File: src/rtl/bit_count_engine.sv
// Multi-cycle population counter: counts ones or zeros of a WIDTH-bit word, CHUNK bits per clock,
// with valid/ready on both sides. Optional macro BIT_COUNT_FIRST_ONE_EN adds a lowest-set-bit finder.
module bit_count_engine #(
    parameter  int WIDTH = 8,
    parameter  int CHUNK = 1,
    localparam int CW    = $clog2(WIDTH + 1),
    localparam int FW    = (WIDTH > 1) ? $clog2(WIDTH) : 1
) (
    input  logic          clk_i,
    input  logic          srst_n_i,
    input  logic [WIDTH-1:0] data_i,
    input  logic          mode_i,
    input  logic          data_val_i,
    output logic          data_ready_o,
    output logic [CW-1:0] data_o,
    output logic          data_val_o,
`ifdef BIT_COUNT_FIRST_ONE_EN
    output logic [FW-1:0] first_idx_o,
    output logic          first_vld_o,
`endif
    input  logic          data_ready_i
);

    localparam int NUM_CHUNKS = (WIDTH + CHUNK - 1) / CHUNK;
    localparam int PW         = NUM_CHUNKS * CHUNK;
    localparam int IW         = (NUM_CHUNKS > 1) ? $clog2(NUM_CHUNKS) : 1;
    localparam logic [IW-1:0] LAST_IDX = IW'(NUM_CHUNKS - 1);

    localparam logic [1:0] ST_IDLE  = 2'd0;
    localparam logic [1:0] ST_COUNT = 2'd1;
    localparam logic [1:0] ST_DONE  = 2'd2;

    function automatic logic [CW-1:0] popcount(input logic [CHUNK-1:0] v);
        logic [CW-1:0] c;
        c = '0;
        for (int i = 0; i < CHUNK; i++) begin
            c = c + CW'(v[i]);
        end
        return c;
    endfunction

    logic [1:0]       state_q, state_d;
    logic [WIDTH-1:0] word_q, word_d;
    logic             mode_q, mode_d;
    logic [IW-1:0]    idx_q, idx_d;
    logic [CW-1:0]    acc_q, acc_d;
    logic [CW-1:0]    data_q, data_d;
    logic             ready_q, ready_d;
    logic             val_q, val_d;

    logic [PW-1:0]    padded_s;
    logic [CHUNK-1:0] chunk_s;
    logic [CW-1:0]    chunk_cnt_s;
    int               base_s;

    // Current chunk after polarity selection; padding is applied after the flip so it never counts.
    always_comb begin
        padded_s              = '0;
        padded_s[WIDTH-1:0]   = word_q ^ {WIDTH{mode_q}};
        base_s                = int'(idx_q) * CHUNK;
        chunk_s               = padded_s[base_s +: CHUNK];
        chunk_cnt_s           = popcount(chunk_s);
    end

    // FSM next-state and datapath
    always_comb begin
        state_d = state_q;
        word_d  = word_q;
        mode_d  = mode_q;
        idx_d   = idx_q;
        acc_d   = acc_q;
        data_d  = data_q;
        ready_d = ready_q;
        val_d   = val_q;
        case (state_q)
            ST_IDLE: begin
                if (data_val_i && ready_q) begin
                    word_d  = data_i;
                    mode_d  = mode_i;
                    acc_d   = '0;
                    idx_d   = '0;
                    ready_d = 1'b0;
                    state_d = ST_COUNT;
                end else begin
                    state_d = ST_IDLE;
                end
            end
            ST_COUNT: begin
                acc_d = acc_q + chunk_cnt_s;
                if (idx_q == LAST_IDX) begin
                    data_d  = acc_q + chunk_cnt_s;
                    idx_d   = '0;
                    val_d   = 1'b1;
                    state_d = ST_DONE;
                end else begin
                    idx_d   = idx_q + IW'(1);
                    state_d = ST_COUNT;
                end
            end
            ST_DONE: begin
                if (data_ready_i) begin
                    val_d   = 1'b0;
                    ready_d = 1'b1;
                    state_d = ST_IDLE;
                end else begin
                    state_d = ST_DONE;
                end
            end
            default: begin
                val_d   = 1'b0;
                ready_d = 1'b1;
                state_d = ST_IDLE;
            end
        endcase
    end

    // State registers with synchronous active-low reset
    always_ff @(posedge clk_i) begin
        if (!srst_n_i) begin
            state_q <= ST_IDLE;
            word_q  <= '0;
            mode_q  <= 1'b0;
            idx_q   <= '0;
            acc_q   <= '0;
            data_q  <= '0;
            ready_q <= 1'b1;
            val_q   <= 1'b0;
        end else begin
            state_q <= state_d;
            word_q  <= word_d;
            mode_q  <= mode_d;
            idx_q   <= idx_d;
            acc_q   <= acc_d;
            data_q  <= data_d;
            ready_q <= ready_d;
            val_q   <= val_d;
        end
    end

    assign data_ready_o = ready_q;
    assign data_val_o   = val_q;
    assign data_o       = data_q;

`ifdef BIT_COUNT_FIRST_ONE_EN
    logic [PW-1:0]    raw_pad_s;
    logic [CHUNK-1:0] raw_chunk_s;
    logic             hit_s;
    int               off_s;
    logic             fvld_w_q, fvld_w_d;
    logic [FW-1:0]    fidx_w_q, fidx_w_d;
    logic             first_vld_q, first_vld_d;
    logic [FW-1:0]    first_idx_q, first_idx_d;

    // Lowest set bit of the raw word, scanned chunk by chunk alongside the count
    always_comb begin
        raw_pad_s            = '0;
        raw_pad_s[WIDTH-1:0] = word_q;
        raw_chunk_s          = raw_pad_s[base_s +: CHUNK];
        hit_s                = 1'b0;
        off_s                = 0;
        for (int j = CHUNK - 1; j >= 0; j--) begin
            if (raw_chunk_s[j]) begin
                hit_s = 1'b1;
                off_s = j;
            end else begin
                hit_s = hit_s;
            end
        end
        fvld_w_d    = fvld_w_q;
        fidx_w_d    = fidx_w_q;
        first_vld_d = first_vld_q;
        first_idx_d = first_idx_q;
        case (state_q)
            ST_IDLE: begin
                if (data_val_i && ready_q) begin
                    fvld_w_d = 1'b0;
                    fidx_w_d = '0;
                end else begin
                    fvld_w_d = fvld_w_q;
                end
            end
            ST_COUNT: begin
                if (!fvld_w_q && hit_s) begin
                    fvld_w_d = 1'b1;
                    fidx_w_d = FW'(base_s + off_s);
                end else begin
                    fvld_w_d = fvld_w_q;
                end
                if (idx_q == LAST_IDX) begin
                    first_vld_d = fvld_w_d;
                    first_idx_d = fidx_w_d;
                end else begin
                    first_vld_d = first_vld_q;
                end
            end
            ST_DONE: begin
                fvld_w_d = fvld_w_q;
            end
            default: begin
                fvld_w_d = 1'b0;
                fidx_w_d = '0;
            end
        endcase
    end

    // First-one registers with synchronous active-low reset
    always_ff @(posedge clk_i) begin
        if (!srst_n_i) begin
            fvld_w_q    <= 1'b0;
            fidx_w_q    <= '0;
            first_vld_q <= 1'b0;
            first_idx_q <= '0;
        end else begin
            fvld_w_q    <= fvld_w_d;
            fidx_w_q    <= fidx_w_d;
            first_vld_q <= first_vld_d;
            first_idx_q <= first_idx_d;
        end
    end

    assign first_vld_o = first_vld_q;
    assign first_idx_o = first_idx_q;
`endif

endmodule
File: config.mk
export PLATFORM = ihp-sg13g2
export DESIGN_NAME = bit_count_engine
export DESIGN_NICKNAME = d
export VERILOG_FILES = /design/src/rtl/bit_count_engine.sv
export SDC_FILE = /design/constraint.sdc
export NUM_CORES = 1
export LEC_CHECK = 0
export BUFFER_PORTS_ARGS = -buffer_cell sg13g2_buf_2
export CAP_MARGIN = 25
export CORE_AREA = 20 20 88 124
export DETAILED_ROUTE_END_ITERATION = 6
export DIE_AREA = 0 0 108 144
export GPL_ROUTABILITY_DRIVEN = 0
export GPL_TIMING_DRIVEN = 1
export PLACE_DENSITY_LB_ADDON = 0.15
export SLEW_MARGIN = 10
export SYNTH_ARGS = -nofsm -noshare
export SYNTH_HDL_FRONTEND = slang
export SYNTH_SLANG_ARGS = --single-unit
File: constraint.sdc
create_clock -name clk_i -period 1.1 [get_ports clk_i]
set_input_delay 0.275 -clock clk_i [delete_from_list [all_inputs] [get_ports clk_i]]
set_output_delay 0.275 -clock clk_i [all_outputs]
set_load 0.01 [all_outputs]
==> results of run 1 <==
[state kept, by name (all words and copies together) (netlist names)]
signal	count
acc_q	4
data_o	4
data_ready_o	1
data_val_o	1
idx_q	3
mode_q	1
state_q	2
word_q	8
[cell usage after synthesis, types with 2 or more instances]
| cell | count |
|---|---|
| sg13g2_nor2b_1 | 2 |
| sg13g2_inv_1 | 5 |
| sg13g2_dfrbpq_1 | 24 |
| sg13g2_a21oi_1 | 17 |
| sg13g2_o21ai_1 | 9 |
| sg13g2_nand2b_1 | 11 |
| sg13g2_and2_1 | 3 |
| sg13g2_xnor2_1 | 2 |
| sg13g2_nand4_1 | 2 |
| sg13g2_nor2_1 | 9 |
| sg13g2_buf_1 | 7 |
| sg13g2_nand2_1 | 15 |
| sg13g2_nand3b_1 | 4 |
| sg13g2_nor3_1 | 2 |
| sg13g2_mux2_2 | 2 |
| sg13g2_nand3_1 | 3 |
| sg13g2_mux2_1 | 6 |
| sg13g2_a22oi_1 | 5 |
[routing by layer]
metal / track usage / wire length, µm / up-vias
Metal4: 0 / 59 / 0
Metal1: - / - / 581
Metal3: 0.0499 / 1410 / 10
Metal2: 0.110 / 2550 / 424
Metal5: 0 / 0 / -
[through the flow]
| step | TNS, ns | power, mW | std cells |
|---|---|---|---|
| 3_5_place_dp | -0.756 | 1.40 | 187 |
| 6_report | -0.434 | 1.74 | 194 |
| 2_1_floorplan | -0.291 | 1.35 | 161 |
| 3_3_place_gp | -0.308 | 1.40 | 187 |
| 5_1_grt | -0.922 | 1.81 | 194 |
| 4_1_cts | -0.487 | 1.75 | 192 |
[worst max path at each step]
stage | slack, ns | startpoint | cells after the start | endpoint
2_1_floorplan | -0.08 | idx_q[2] | 6 | data_o[2]
3_3_place_gp | -0.06 | idx_q[2] | 6 | acc_q[1]
3_5_place_dp | -0.12 | idx_q[2] | 6 | data_o[1]
4_1_cts | -0.08 | idx_q[2] | 6 | data_o[1]
5_1_grt | -0.14 | idx_q[2] | 6 | data_o[1]
6_report | -0.08 | idx_q[2] | 6 | acc_q[2]
[layout make-up]
type | instances | area [µm²]
tie cells | 24 | 174
repair buffers | 36 | 307
fillers | 425 | 3850
inverters | 5 | 27.2
clock buffers | 5 | 72.6
flip-flops and latches | 24 | 1180
multi-input cells | 100 | 1040
[what timing repair did]
| action | in CTS | in global routing |
|---|---|---|
| gates resized for setup | 3 | 0 |
| setup buffers | 0 | 2 |
| gates cloned | 0 | 0 |
| pin swaps | 4 | 3 |
| setup endpoints to repair | 8 | 10 |
[worst reg2reg max path, stage by stage, from the launching register on]
cell and delay, ns:
sg13g2_dfrbpq_2 0.22, sg13g2_mux2_1 0.18, sg13g2_mux4_1 0.23, sg13g2_xor2_1 0.11, sg13g2_buf_2 0.13, sg13g2_nand3_1 0.09, sg13g2_a22oi_1 0.09
[power groups by stage]
stage | logic, mW | clock network, mW | registers [mW]
final | 0.152 | 0.357 | 1.23
after floorplan | 0.100 | 0 | 1.25
after global placement | 0.147 | 0 | 1.25
after global routing | 0.170 | 0.400 | 1.24
after detailed placement | 0.150 | 0 | 1.25
after CTS | 0.152 | 0.368 | 1.24
[kinds of logic (layout without fill, tap and decap cells)]
logic type      Yosys count  count (layout)  share of synthesized area
simple gates             56              56                      0.216
compound gates           32              32                      0.131
flops                    24              24                      0.507
buf+inv                  13              46                     0.0438
mux                       9               9                     0.0806
xor+xnor                  3               3                     0.0188
other cells               1              24                    0.00313
==> results by stage, run 1 <==
Routing:
- For this run, design rule violations remaining after detail routing come to 0.
- The pre-antenna-repair detailed-routing pass consisted of 4 iterations.
- The final wirelength is around 4000 µm.
- The routed wire length per instance is between 20 and 25 µm.
- For this block, the via count after detailed routing is around 1000.
- After detailed routing, the number of vias per cell comes to approximately 5.2.
- In this run the remaining antenna-violating nets after routing total 0.
- The first-iteration detailed-routing DRC count is between 70 and 80.

CTS:
- The H-tree was split into 2 levels.
- In this run the clock root is driven by a sg13g2_buf_4.
- The number of hold buffers added after CTS was 0.
- The clock tree buffer depth is 2.
- The clock buffer count from CTS is 5.
- At the later pin of the worst-skew pair, clock insertion delay measures between 0.15 and 0.2 ns.
- The clock transition time at the flip-flop clock pins of the worst setup and hold paths is approximately 0.050 ns.
- The clock drives 24 sinks.
- TritonCTS built the clock tree.

Cells and area:
- The number of antenna diodes in the final layout is 0.
- The most frequent standard cell in the layout excluding fill and tap cells is sg13g2_tiehi.
- The library cells used most frequently in the layout, excluding fill and tap cells, are sg13g2_tiehi, sg13g2_dfrbpq_1, sg13g2_buf_2.
- After routing the design area is approximately 0.0028 mm².
- The proportion of layout cells with a drive suffix above 1 is 0.175.
- The post-layout utilization of the core is 0.421.
- The net count of the finished layout is 209.
- The area growth from synthesis to layout is 20.8%.

Floorplan:
- The number of well-tap cells placed is 0.
- The floorplan has 26 rows.
- The area of the placeable core is around 0.0067 mm².
- In this run the count of I/O pins placed on the die edge is 19.
- The die outline height is about 140 µm.
- The die outline area is approximately 0.016 mm².
- The die outline width is roughly 110 µm.
- The initial core utilization is 0.349.

Worst setup path:
- The endpoint required time on the critical path is ~1.2 ns.
- The endpoint identified for the worst register-to-register timing path is acc_q[2].
- The critical path capture point type is a register.
- The startpoint of the worst register-to-register path is idx_q[2].
- The depth of the most critical reg-to-reg path is 6.
- The cell class contributing the biggest share of worst-path delay is multiplexers.
- The number of buffers and inverters on the critical path is 1.
- STA classifies the critical path startpoint as a register.
- The critical path is of the reg -> reg type.
- For the worst setup path, the data arrival time is between 1 and 1.5 ns.
- The largest fanout of any net on the critical path is 6.
- Among all stages on the critical path, the largest delay is contributed by sg13g2_mux4_1.
- The setup check on the worst reg-to-reg path leaves a slack of -0.08 ns.
- Traced cell by cell, the critical path runs through mux2_1 -> mux4_1 -> xor2_1 -> buf_2 -> nand3_1 -> a22oi_1.
- The delay contributed by the slowest stage of the critical path is ~0.23 ns.

Yosys:
- After technology mapping, the gate count stands at between 100 and 150.
- The distinct cell type count after synthesis is 28.
- The post-synthesis sequential area ratio is 0.507.
- The count of synthesis-stage warnings from yosys is 1.
- In the synthesized netlist the dominant register cell turns out to be sg13g2_dfrbpq_1.
- The share of the synthesized area in the top cell type is 0.507.
- Ranked by total cell area, the synthesized netlist is headed by sg13g2_dfrbpq_1, sg13g2_a21oi_1, sg13g2_nand2_1, sg13g2_mux2_1, sg13g2_nand2b_1.
- The most area-hungry cell type in the Yosys netlist is sg13g2_dfrbpq_1.
- The post-synthesis instance area is ~0.0023 mm².
- The post-synthesis sequential element count is 24.
- Each instance of the synthesized netlist takes up on average about 17 µm².

Timing:
- The worst max-slew margin expressed relative to the limit is 0.931.
- The slew at the pin closest to its max-slew limit is 0.173 ns.
- The worst hold slack after final layout is between 0.2 and 0.25 ns.
- The final-report hold violation count is 0.
- The final worst clock skew is between 0.003 and 0.004 ns.
- The number of pins exceeding their max-slew limit in the final report was 0.
- The final setup slack of the worst path is -0.0788 ns.
- The smallest clock period supported by the final layout is computed as roughly 1.2 ns.
- Static timing analysis puts the maximum clock frequency at around 850 MHz.
- The number of max-fanout violations in the final report was 0.
- The setup-violating endpoint count in the final report is 7.
- Of the available clock period, the critical path in the final layout requires 1.07.
- Setup repair after global routing could not meet its margin everywhere.

Worst hold path:
- The number of instances on the worst hold path is 3.
- The critical hold path startpoint is mode_i.
- The tightest min-delay check is of the in -> reg type.
- The path with the worst hold slack has its endpoint at mode_q.

Power:
- The switching part of the total power is 0.163.
- The largest vdd supply drop is 0.00454 V.
- The sequential group share of total power is 0.708.
- The part of the total power dissipated in the clock network is 0.205.
- Summed over all nets, the switching power comes to 0.285 mW.
- Summed over all cells, the static leakage comes to 249 nW.
- The share of total power dissipated in combinational logic is 0.087.
- The internal portion of the total power is 1.46 mW.
- For this design the ratio of total power to cell area is 622 mW/mm².

GRT:
- The via count of the first global-routing pass is between 1000 and 1500.
- The total global routing overflow is 0.
- The largest net degree at the start of global routing is 9.
- The overall global routing resource usage is 0.0378.
- The global-route wire length before repair is between 6000 and 7000 µm.
- The initial antenna violation count is 0.

Placed design:
- Before CTS, the worst setup slack after placement is -0.121 ns.
- The post-DP HPWL is roughly 3200 µm.
- The cell area after placement is about 0.0027 mm².
- Port buffering added 18 buffers.

Status:
- The checks that failed: negative setup slack.
- The flow ran to the end, but the final reports show violations.

Job:
- The max-cap check violation count is 0.
No activity file was read; power rests on OpenSTA's default activity.
==> run 2, diff against run 1 <==
- GPL_TIMING_DRIVEN: 1 -> 0
==> run 2 against run 1 <==
Against the previous run: the run still ends with negative setup slack unresolved; die area unchanged; sequential cell count unchanged; sequential power about the same; utilization up 1.3 points; cell count increased by 1.0%; register-to-register slack lost 0.05 ns; non-clock buffer count grew 2; via count up 3.5%; count of clock-buffer cells in the layout stayed put; worst setup slack got worse by 0.046 ns; global-route usage grew 0.20 points; largest cell class unchanged; highest routed layer unchanged.
==> results by stage, run 2 (synthesis results as in run 1) <==
Status:
- The run finished, with violations left.
- The checks that failed: negative setup slack.

Cells and area:
- The number of standard cells in the final layout excluding fillers is 196 (+1.0%).
- The number of nets in the layout is 211 (+0.96%).
- In the layout the commonest cells are sg13g2_tiehi, sg13g2_dfrbpq_1, sg13g2_buf_2.
- The number of flip-flops in the largest register is 8 (unchanged).
- The diode insertion count for antenna repair is 0 (unchanged).
- The sequential cell area in the final layout was 0.00118 mm² (+0.15%).
- The proportion of layout cells with a drive suffix above 1 is 0.194 (+0.0186).
- Leaving out fill and tap cells, the most frequent cell in the layout is sg13g2_tiehi.
- The post-synthesis to final-layout area growth is 24.6%.
- The register ranked first by flip-flop count is word_q.
- The total area of multi-input combinational cells was 0.00105 mm² (+0.35%).
- The number of inserted filler cells in the final layout is 420 (-1.2%).

Placed design:
- The post-DP HPWL is 3220 µm (+1.6%).
- The worst setup slack before clock tree synthesis is -0.318 ns (-0.197 ns).
- The count of buffers from port buffering is 18 (unchanged).
- The placed instance count is 184 (-1.6%).

Worst setup path:
- The arrival time at the worst endpoint is 1.30 ns (+0.05 ns).
- STA classifies the critical path startpoint as a register.
- The largest fanout of any net on the critical path was 6 (unchanged).
- The critical path class is reg -> reg.
- The critical path capture point type is a register.
- The internal reg-to-reg setup slack is -0.13 ns (-0.05 ns).
- The endpoint required time on the critical path is 1.17 ns (about the same).

Timing:
- The final setup slack of the worst path is -0.125 ns (-0.0465 ns).
- The time the final worst path needs with I/O delays and setup is 1.23 ns (+0.0465 ns).
- The slew at the pin closest to its max-slew limit is 0.232 ns (+0.0589 ns).
- The worst max-slew margin expressed relative to the limit came to 0.908 (-0.0235).
- The number of max-fanout violations in the final report came to 0 (unchanged).
- The maximum clock frequency is 816 MHz (-3.8%).
- The final worst clock skew came to 0.00253 ns (-0.00106 ns).
- The number of pins exceeding their max-slew limit in the final report is 0 (unchanged).
- The ratio of final minimum period to clock period came to 1.11 (+0.0422).
- The final-report hold violation count is 0 (unchanged).
- Setup repair after global routing could not meet its margin everywhere.
- The setup-violating endpoint count in the final report is 8 (+1).

GRT:
- The global-route wire length before repair is 6720 µm (+4.6%).
- The largest net degree at the start of global routing is 9 (unchanged).
- The initial antenna violation count came to 0 (unchanged).
- The overall global routing resource usage is 0.0398 (+0.00203).
- The via count of the first global-routing pass is 1051 (+1.4%).
- The total global routing overflow is 0 (unchanged).

CTS:
- The clock sink count was 24 (unchanged).
- The clock buffer count from CTS is 5 (unchanged).
- TritonCTS built the clock tree.
- The clock tree buffer depth is 2 (unchanged).
- The clock latency on the worst-skew pair was 0.19 ns (about the same).
- Clock tree synthesis selected as its root buffer the cell sg13g2_buf_4.
- The maximum level of the CTS H-tree came to 2 (unchanged).
- The clock transition time at the flip-flop clock pins of the worst setup and hold paths is 0.05 ns (about the same).

Job:
- The max-cap check violation count is 0 (unchanged).

Floorplan:
- The number of placed I/O pins is 19 (unchanged).
- The die outline width came to 108 µm (unchanged).
- The die outline area is 0.0156 mm² (unchanged).
- The initial core utilization is 0.349 (unchanged).
- The floorplan row count is 26 (unchanged).
- The number of well-tap cells placed was 0 (unchanged).
- The area of the placeable core is 0.00665 mm² (unchanged).
- The die outline height is 144 µm (unchanged).

Routing:
- The antenna violation net count after detailed routing is 0 (unchanged).
- The routed wire length per instance came to 21.9 µm (+5.6%).
- The detail-routed via count per cell was 5.36 (+2.5%).
- The final wirelength came to 4280 µm (+6.7%).
- The residual DRC count is 0 (unchanged).
- The first-iteration detailed-routing DRC count came to 24 (-68%).
- The iteration count of the initial detailed-routing pass is 4 (unchanged).
- The total number of vias was 1051 (+3.5%).

Power:
- The largest vdd supply drop is 0.00710 V (+57%).
- The leakage component of the power was 246 nW (-1.3%).
- The power density over the cells came to 615 mW/mm² (-1.2%).

Worst hold path:
- The type of the most critical hold path is in -> reg.
## run 2: cell count changes in the layout (fill, tap and decap cells not counted)
| cell | previous run | this run |
|---|---|---|
| sg13g2_buf_8 | 0 | 4 |
| sg13g2_buf_4 | 6 | 7 |
| sg13g2_dfrbpq_1 | 23 | 22 |
| sg13g2_buf_2 | 21 | 18 |
| sg13g2_nor2_2 | 2 | 3 |
| sg13g2_dfrbpq_2 | 1 | 2 |
| sg13g2_nor2_1 | 8 | 7 |
## run 2: power by group
| part | switching, mW | internal [mW] | total [mW] |
|---|---|---|---|
| clock | 0.186 | 0.168 | 0.354 |
| combinational | 0.0860 | 0.0976 | 0.184 |
| sequential | 0.0195 | 1.22 | 1.24 |
| total | 0.292 | 1.48 | 1.78 |
## run 2: area by class of cell
| type | instances | area share |
|---|---|---|
| flip-flops and latches | 24 | 0.408 |
| multi-input cells | 100 | 0.362 |
| repair buffers | 32 | 0.111 |
| tie cells | 24 | 0.0603 |
| clock buffers | 5 | 0.0251 |
| plain buffers | 6 | 0.0232 |
| inverters | 5 | 0.00942 |
## run 2: stage by stage
stage	hold slack, ns	cell area (µm²)	total power [mW]	utilization	TNS [ns]
floorplan	0.280	2490	1.35	-	-0.291
global placement	0.287	2650	1.39	0.398	-1.86
detailed placement	0.290	2690	1.40	0.404	-3.55
CTS	0.246	2840	1.78	0.426	-0.832
global route	0.247	2890	1.85	0.434	-1.38
finish	0.253	2890	1.78	0.434	-0.842
## run 2: per-layer routing
metal	share of wire	routed length [µm]	track usage
Metal3	0.34	1480	0.0495
Metal5	0	0	0
Metal2	0.64	2750	0.120
Metal4	0.012	52	0
## run 2: what timing repair did
action                                  CTS  global route
hold buffers                              0             0
pin swaps                                 2             2
setup buffers                             7             2
resized for setup                        10             6
cloned                                    0             0
endpoints found under the setup margin   17            15
## run 2: final timing paths
kind / start / end / cells after the start
max reg2reg: idx_q[2] / data_o[3] / 7
max: idx_q[2] / data_o[3] / 7
min reg2reg: data_o[0] / data_o[0] / 2
min: data_i[1] / word_q[1] / 3
## run 2: worst max-delay path: stages (launching register included)
cell and delay, ns:
sg13g2_dfrbpq_1 0.19, sg13g2_buf_8 0.08, sg13g2_mux2_1 0.16, sg13g2_mux4_1 0.22, sg13g2_buf_1 0.09, sg13g2_mux2_2 0.15, sg13g2_mux2_1 0.16, sg13g2_nor2_1 0.05
==> run 3, diff against run 2 <==
- REMOVE_ABC_BUFFERS: unset -> 1
- SETUP_SLACK_MARGIN: unset -> 0.4
==> run 3 against run 2 <==
Against the previous run: cell count is 5.6% higher; die area stayed put; critical endpoint is now data_o[0]; global-route usage is 0.091 points lower; clock skew hardly changed; largest power group unchanged; power is 1.9% higher; largest cell class unchanged; critical path depth is 1 lower; sequential share of layout area is 2.6 points lower; via count is 4.2% higher; first-iteration DRC count is 120% higher; combinational power is 17% higher; the flow still finishes with violations (negative setup slack); utilization is 3.1 points higher.
==> results by stage, run 3 (synthesis results as in run 1) <==
Status:
- The run finished, with violations left.
- The checks that failed: negative setup slack.

Timing:
- The final worst clock skew is 0.00239 ns (-0.000137 ns).
- The number of max-fanout violations in the final report came to 0 (unchanged).
- Setup repair after global routing could not meet its margin everywhere.
- The number of pins exceeding their max-slew limit in the final report came to 0 (unchanged).
- The time the final worst path needs with I/O delays and setup is 1.20 ns (-0.0299 ns).
- The final-report hold violation count is 0 (unchanged).
- The maximum clock frequency is 837 MHz (+2.5%).
- The slew at the pin closest to its max-slew limit is 0.206 ns (-0.0258 ns).
- The worst max-slew margin expressed relative to the limit is 0.918 (+0.0103).
- The ratio of final minimum period to clock period is 1.09 (-0.0272).
- The sum of negative setup slack is -0.562 ns (+0.280 ns).
- The setup-violating endpoint count in the final report is 8 (unchanged).
- The final setup slack of the worst path is -0.0954 ns (+0.0299 ns).

Cells and area:
- The diode insertion count for antenna repair is 0 (unchanged).
- Compared with the post-synthesis result, the final layout area differs by 33.6%.
- The number of standard cells in the final layout excluding fillers is 207 (+5.6%).
- The register ranked first by flip-flop count is word_q.
- Leaving out fill and tap cells, the most frequent cell in the layout is sg13g2_tiehi.
- The library cells used most frequently in the layout, excluding fill and tap cells, are sg13g2_tiehi, sg13g2_buf_1, sg13g2_dfrbpq_1, sg13g2_buf_2, sg13g2_nand2b_1.
- The proportion of layout cells with a drive suffix above 1 came to 0.295 (+0.101).
- The number of nets in the layout is 222 (+5.2%).
- The number of flip-flops in the largest register is 8 (unchanged).

Power:
- The sequential group share of total power came to 0.686 (-0.011).
- The switching part of the total power is 0.167 (+0.00252).
- The leakage component of the power is 236 nW (-3.7%).
- The part of the total power dissipated in the clock network is 0.196 (-0.003).
- The largest vdd supply drop came to 0.0104 V (+46%).
- The switching power total is 0.302 mW (+3.5%).
- The total internal power is 1.51 mW (+1.6%).
- The power density over the cells is 584 mW/mm² (-5.0%).
- The share of power burned in combinational logic came to 0.119 (+0.016).

Worst setup path:
- The critical path capture point type is a register.
- The critical path class is reg -> reg.
- The critical path startpoint category is a register.
- The largest fanout of any net on the critical path is 6 (unchanged).
- The arrival time at the worst endpoint is 1.26 ns (-0.04 ns).
- The endpoint required time on the critical path is 1.17 ns (about the same).

GRT:
- The global-route wire length before repair came to 6660 µm (-0.85%).
- The overall global routing resource usage is 0.0389 (-0.000915).
- The via count of the first global-routing pass is 1088 (+3.5%).
- The global-route track usage on Metal3 is 0.0531 (+0.00361).
- The initial antenna violation count is 0 (unchanged).
- The largest net degree at the start of global routing is 9 (unchanged).
- In this run the most used layer during global routing was Metal2.
- The fraction of Metal2 tracks used by global routing is 0.110 (-0.00918).
- The total global routing overflow came to 0 (unchanged).
- The Metal4 layer usage reported by global route is 0 (unchanged).

Floorplan:
- The die outline width is 108 µm (unchanged).
- The floorplan row count is 26 (unchanged).
- The die outline area is 0.0156 mm² (unchanged).
- The number of well-tap cells placed is 0 (unchanged).
- The initial core utilization came to 0.349 (unchanged).
- The number of placed I/O pins is 19 (unchanged).
- The area of the placeable core is 0.00665 mm² (unchanged).
- The die outline height is 144 µm (unchanged).

Routing:
- The detail-routed via count per cell came to 5.29 (-1.3%).
- The first-iteration detailed-routing DRC count was 52 (+120%).
- The antenna violation net count after detailed routing is 0 (unchanged).
- The residual DRC count is 0 (unchanged).
- The iteration count of the initial detailed-routing pass is 4 (unchanged).
- The routed wire length per instance is 20.7 µm (-5.4%).
- The total number of vias came to 1095 (+4.2%).
- The final wirelength is 4280 µm (about the same).

CTS:
- The clock latency on the worst-skew pair came to 0.19 ns (about the same).
- TritonCTS built the clock tree.
- The clock buffer count from CTS is 5 (unchanged).
- The maximum level of the CTS H-tree is 2 (unchanged).
- The tree is rooted in a sg13g2_buf_4.
- The number of hold buffers added after cts is 0 (unchanged).
- The clock transition time at the flip-flop clock pins of the worst setup and hold paths is 0.05 ns (about the same).
- The clock tree buffer depth is 2 (unchanged).
- The clock sink count is 24 (unchanged).

Placed design:
- The count of buffers from port buffering was 18 (unchanged).
- The placed instance count is 178 (-3.3%).
- The post-DP HPWL was 3060 µm (-5.1%).

Worst hold path:
- The tightest min-delay check is of the in -> reg type.

Job:
- The max-cap check violation count was 0 (unchanged).
[run 3: changes by cell type in the layout (fill, tap and decap cells not counted), sizes merged]
cell / previous run / this run
buf: 43 / 54
[run 3: path summary, 6_finish.rpt]
path,startpoint,endpoint,slack (ns),cells past startpoint
worst max-delay path,idx_q[2],data_o[0],-0.1,6
worst min-delay path,data_i[5],word_q[5],0.25,3
worst max register to register,idx_q[2],data_o[0],-0.1,6
worst min register to register,word_q[0],word_q[0],0.31,2
[run 3: what timing repair did]
item	4_1_cts	5_1_grt
gates resized for setup	31	12
endpoints found under the setup margin	29	30
pin swaps	21	5
setup buffers	16	8
[run 3: per-stage QoR]
stage / hold WS [ns] / power [mW] / area [µm²] / utilization / setup WS (ns)
4_1_cts: 0.244 / 1.81 / 2990 / 0.449 / -0.125
2_1_floorplan: 0.283 / 1.34 / 2410 / - / -0.137
3_5_place_dp: 0.294 / 1.39 / 2630 / 0.395 / -0.300
6_report: 0.250 / 1.81 / 3100 / 0.466 / -0.0954
3_3_place_gp: 0.288 / 1.38 / 2570 / 0.387 / -0.287
5_1_grt: 0.236 / 1.87 / 3100 / 0.466 / -0.146
[run 3: final cells by class]
| type | instances | area [µm²] |
|---|---|---|
| multi-input combinational | 100 | 1120 |
| fill | 413 | 3550 |
| timing repair buffer | 49 | 519 |
| sequential | 24 | 1180 |
| inverter | 5 | 27.2 |
| tie | 24 | 174 |
| clock buffer | 5 | 72.6 |
[run 3: per-layer routing]
metal   up-vias  part of all wire  wire length, µm
Metal2      469              0.62             2640
Metal1      608                 -                -
Metal4        0             0.014               58
Metal5        -                 0                0
Metal3       18              0.37             1580
[run 3: worst max-delay path: stages (launching register included)]
cell and delay [ns]:
sg13g2_dfrbpq_2 0.23, sg13g2_mux2_1 0.18, sg13g2_mux4_1 0.23, sg13g2_buf_1 0.09, sg13g2_mux2_2 0.16, sg13g2_nand3_1 0.08
sg13g2_o21ai_1 0.09
[run 3: power groups by stage]
stage	clock (mW)	sequential, mW	combinational [mW]
2_1_floorplan	0	1.25	0.0926
3_3_place_gp	0	1.25	0.129
3_5_place_dp	0	1.25	0.139
4_1_cts	0.374	1.24	0.196
5_1_grt	0.400	1.24	0.231
6_report	0.354	1.24	0.215
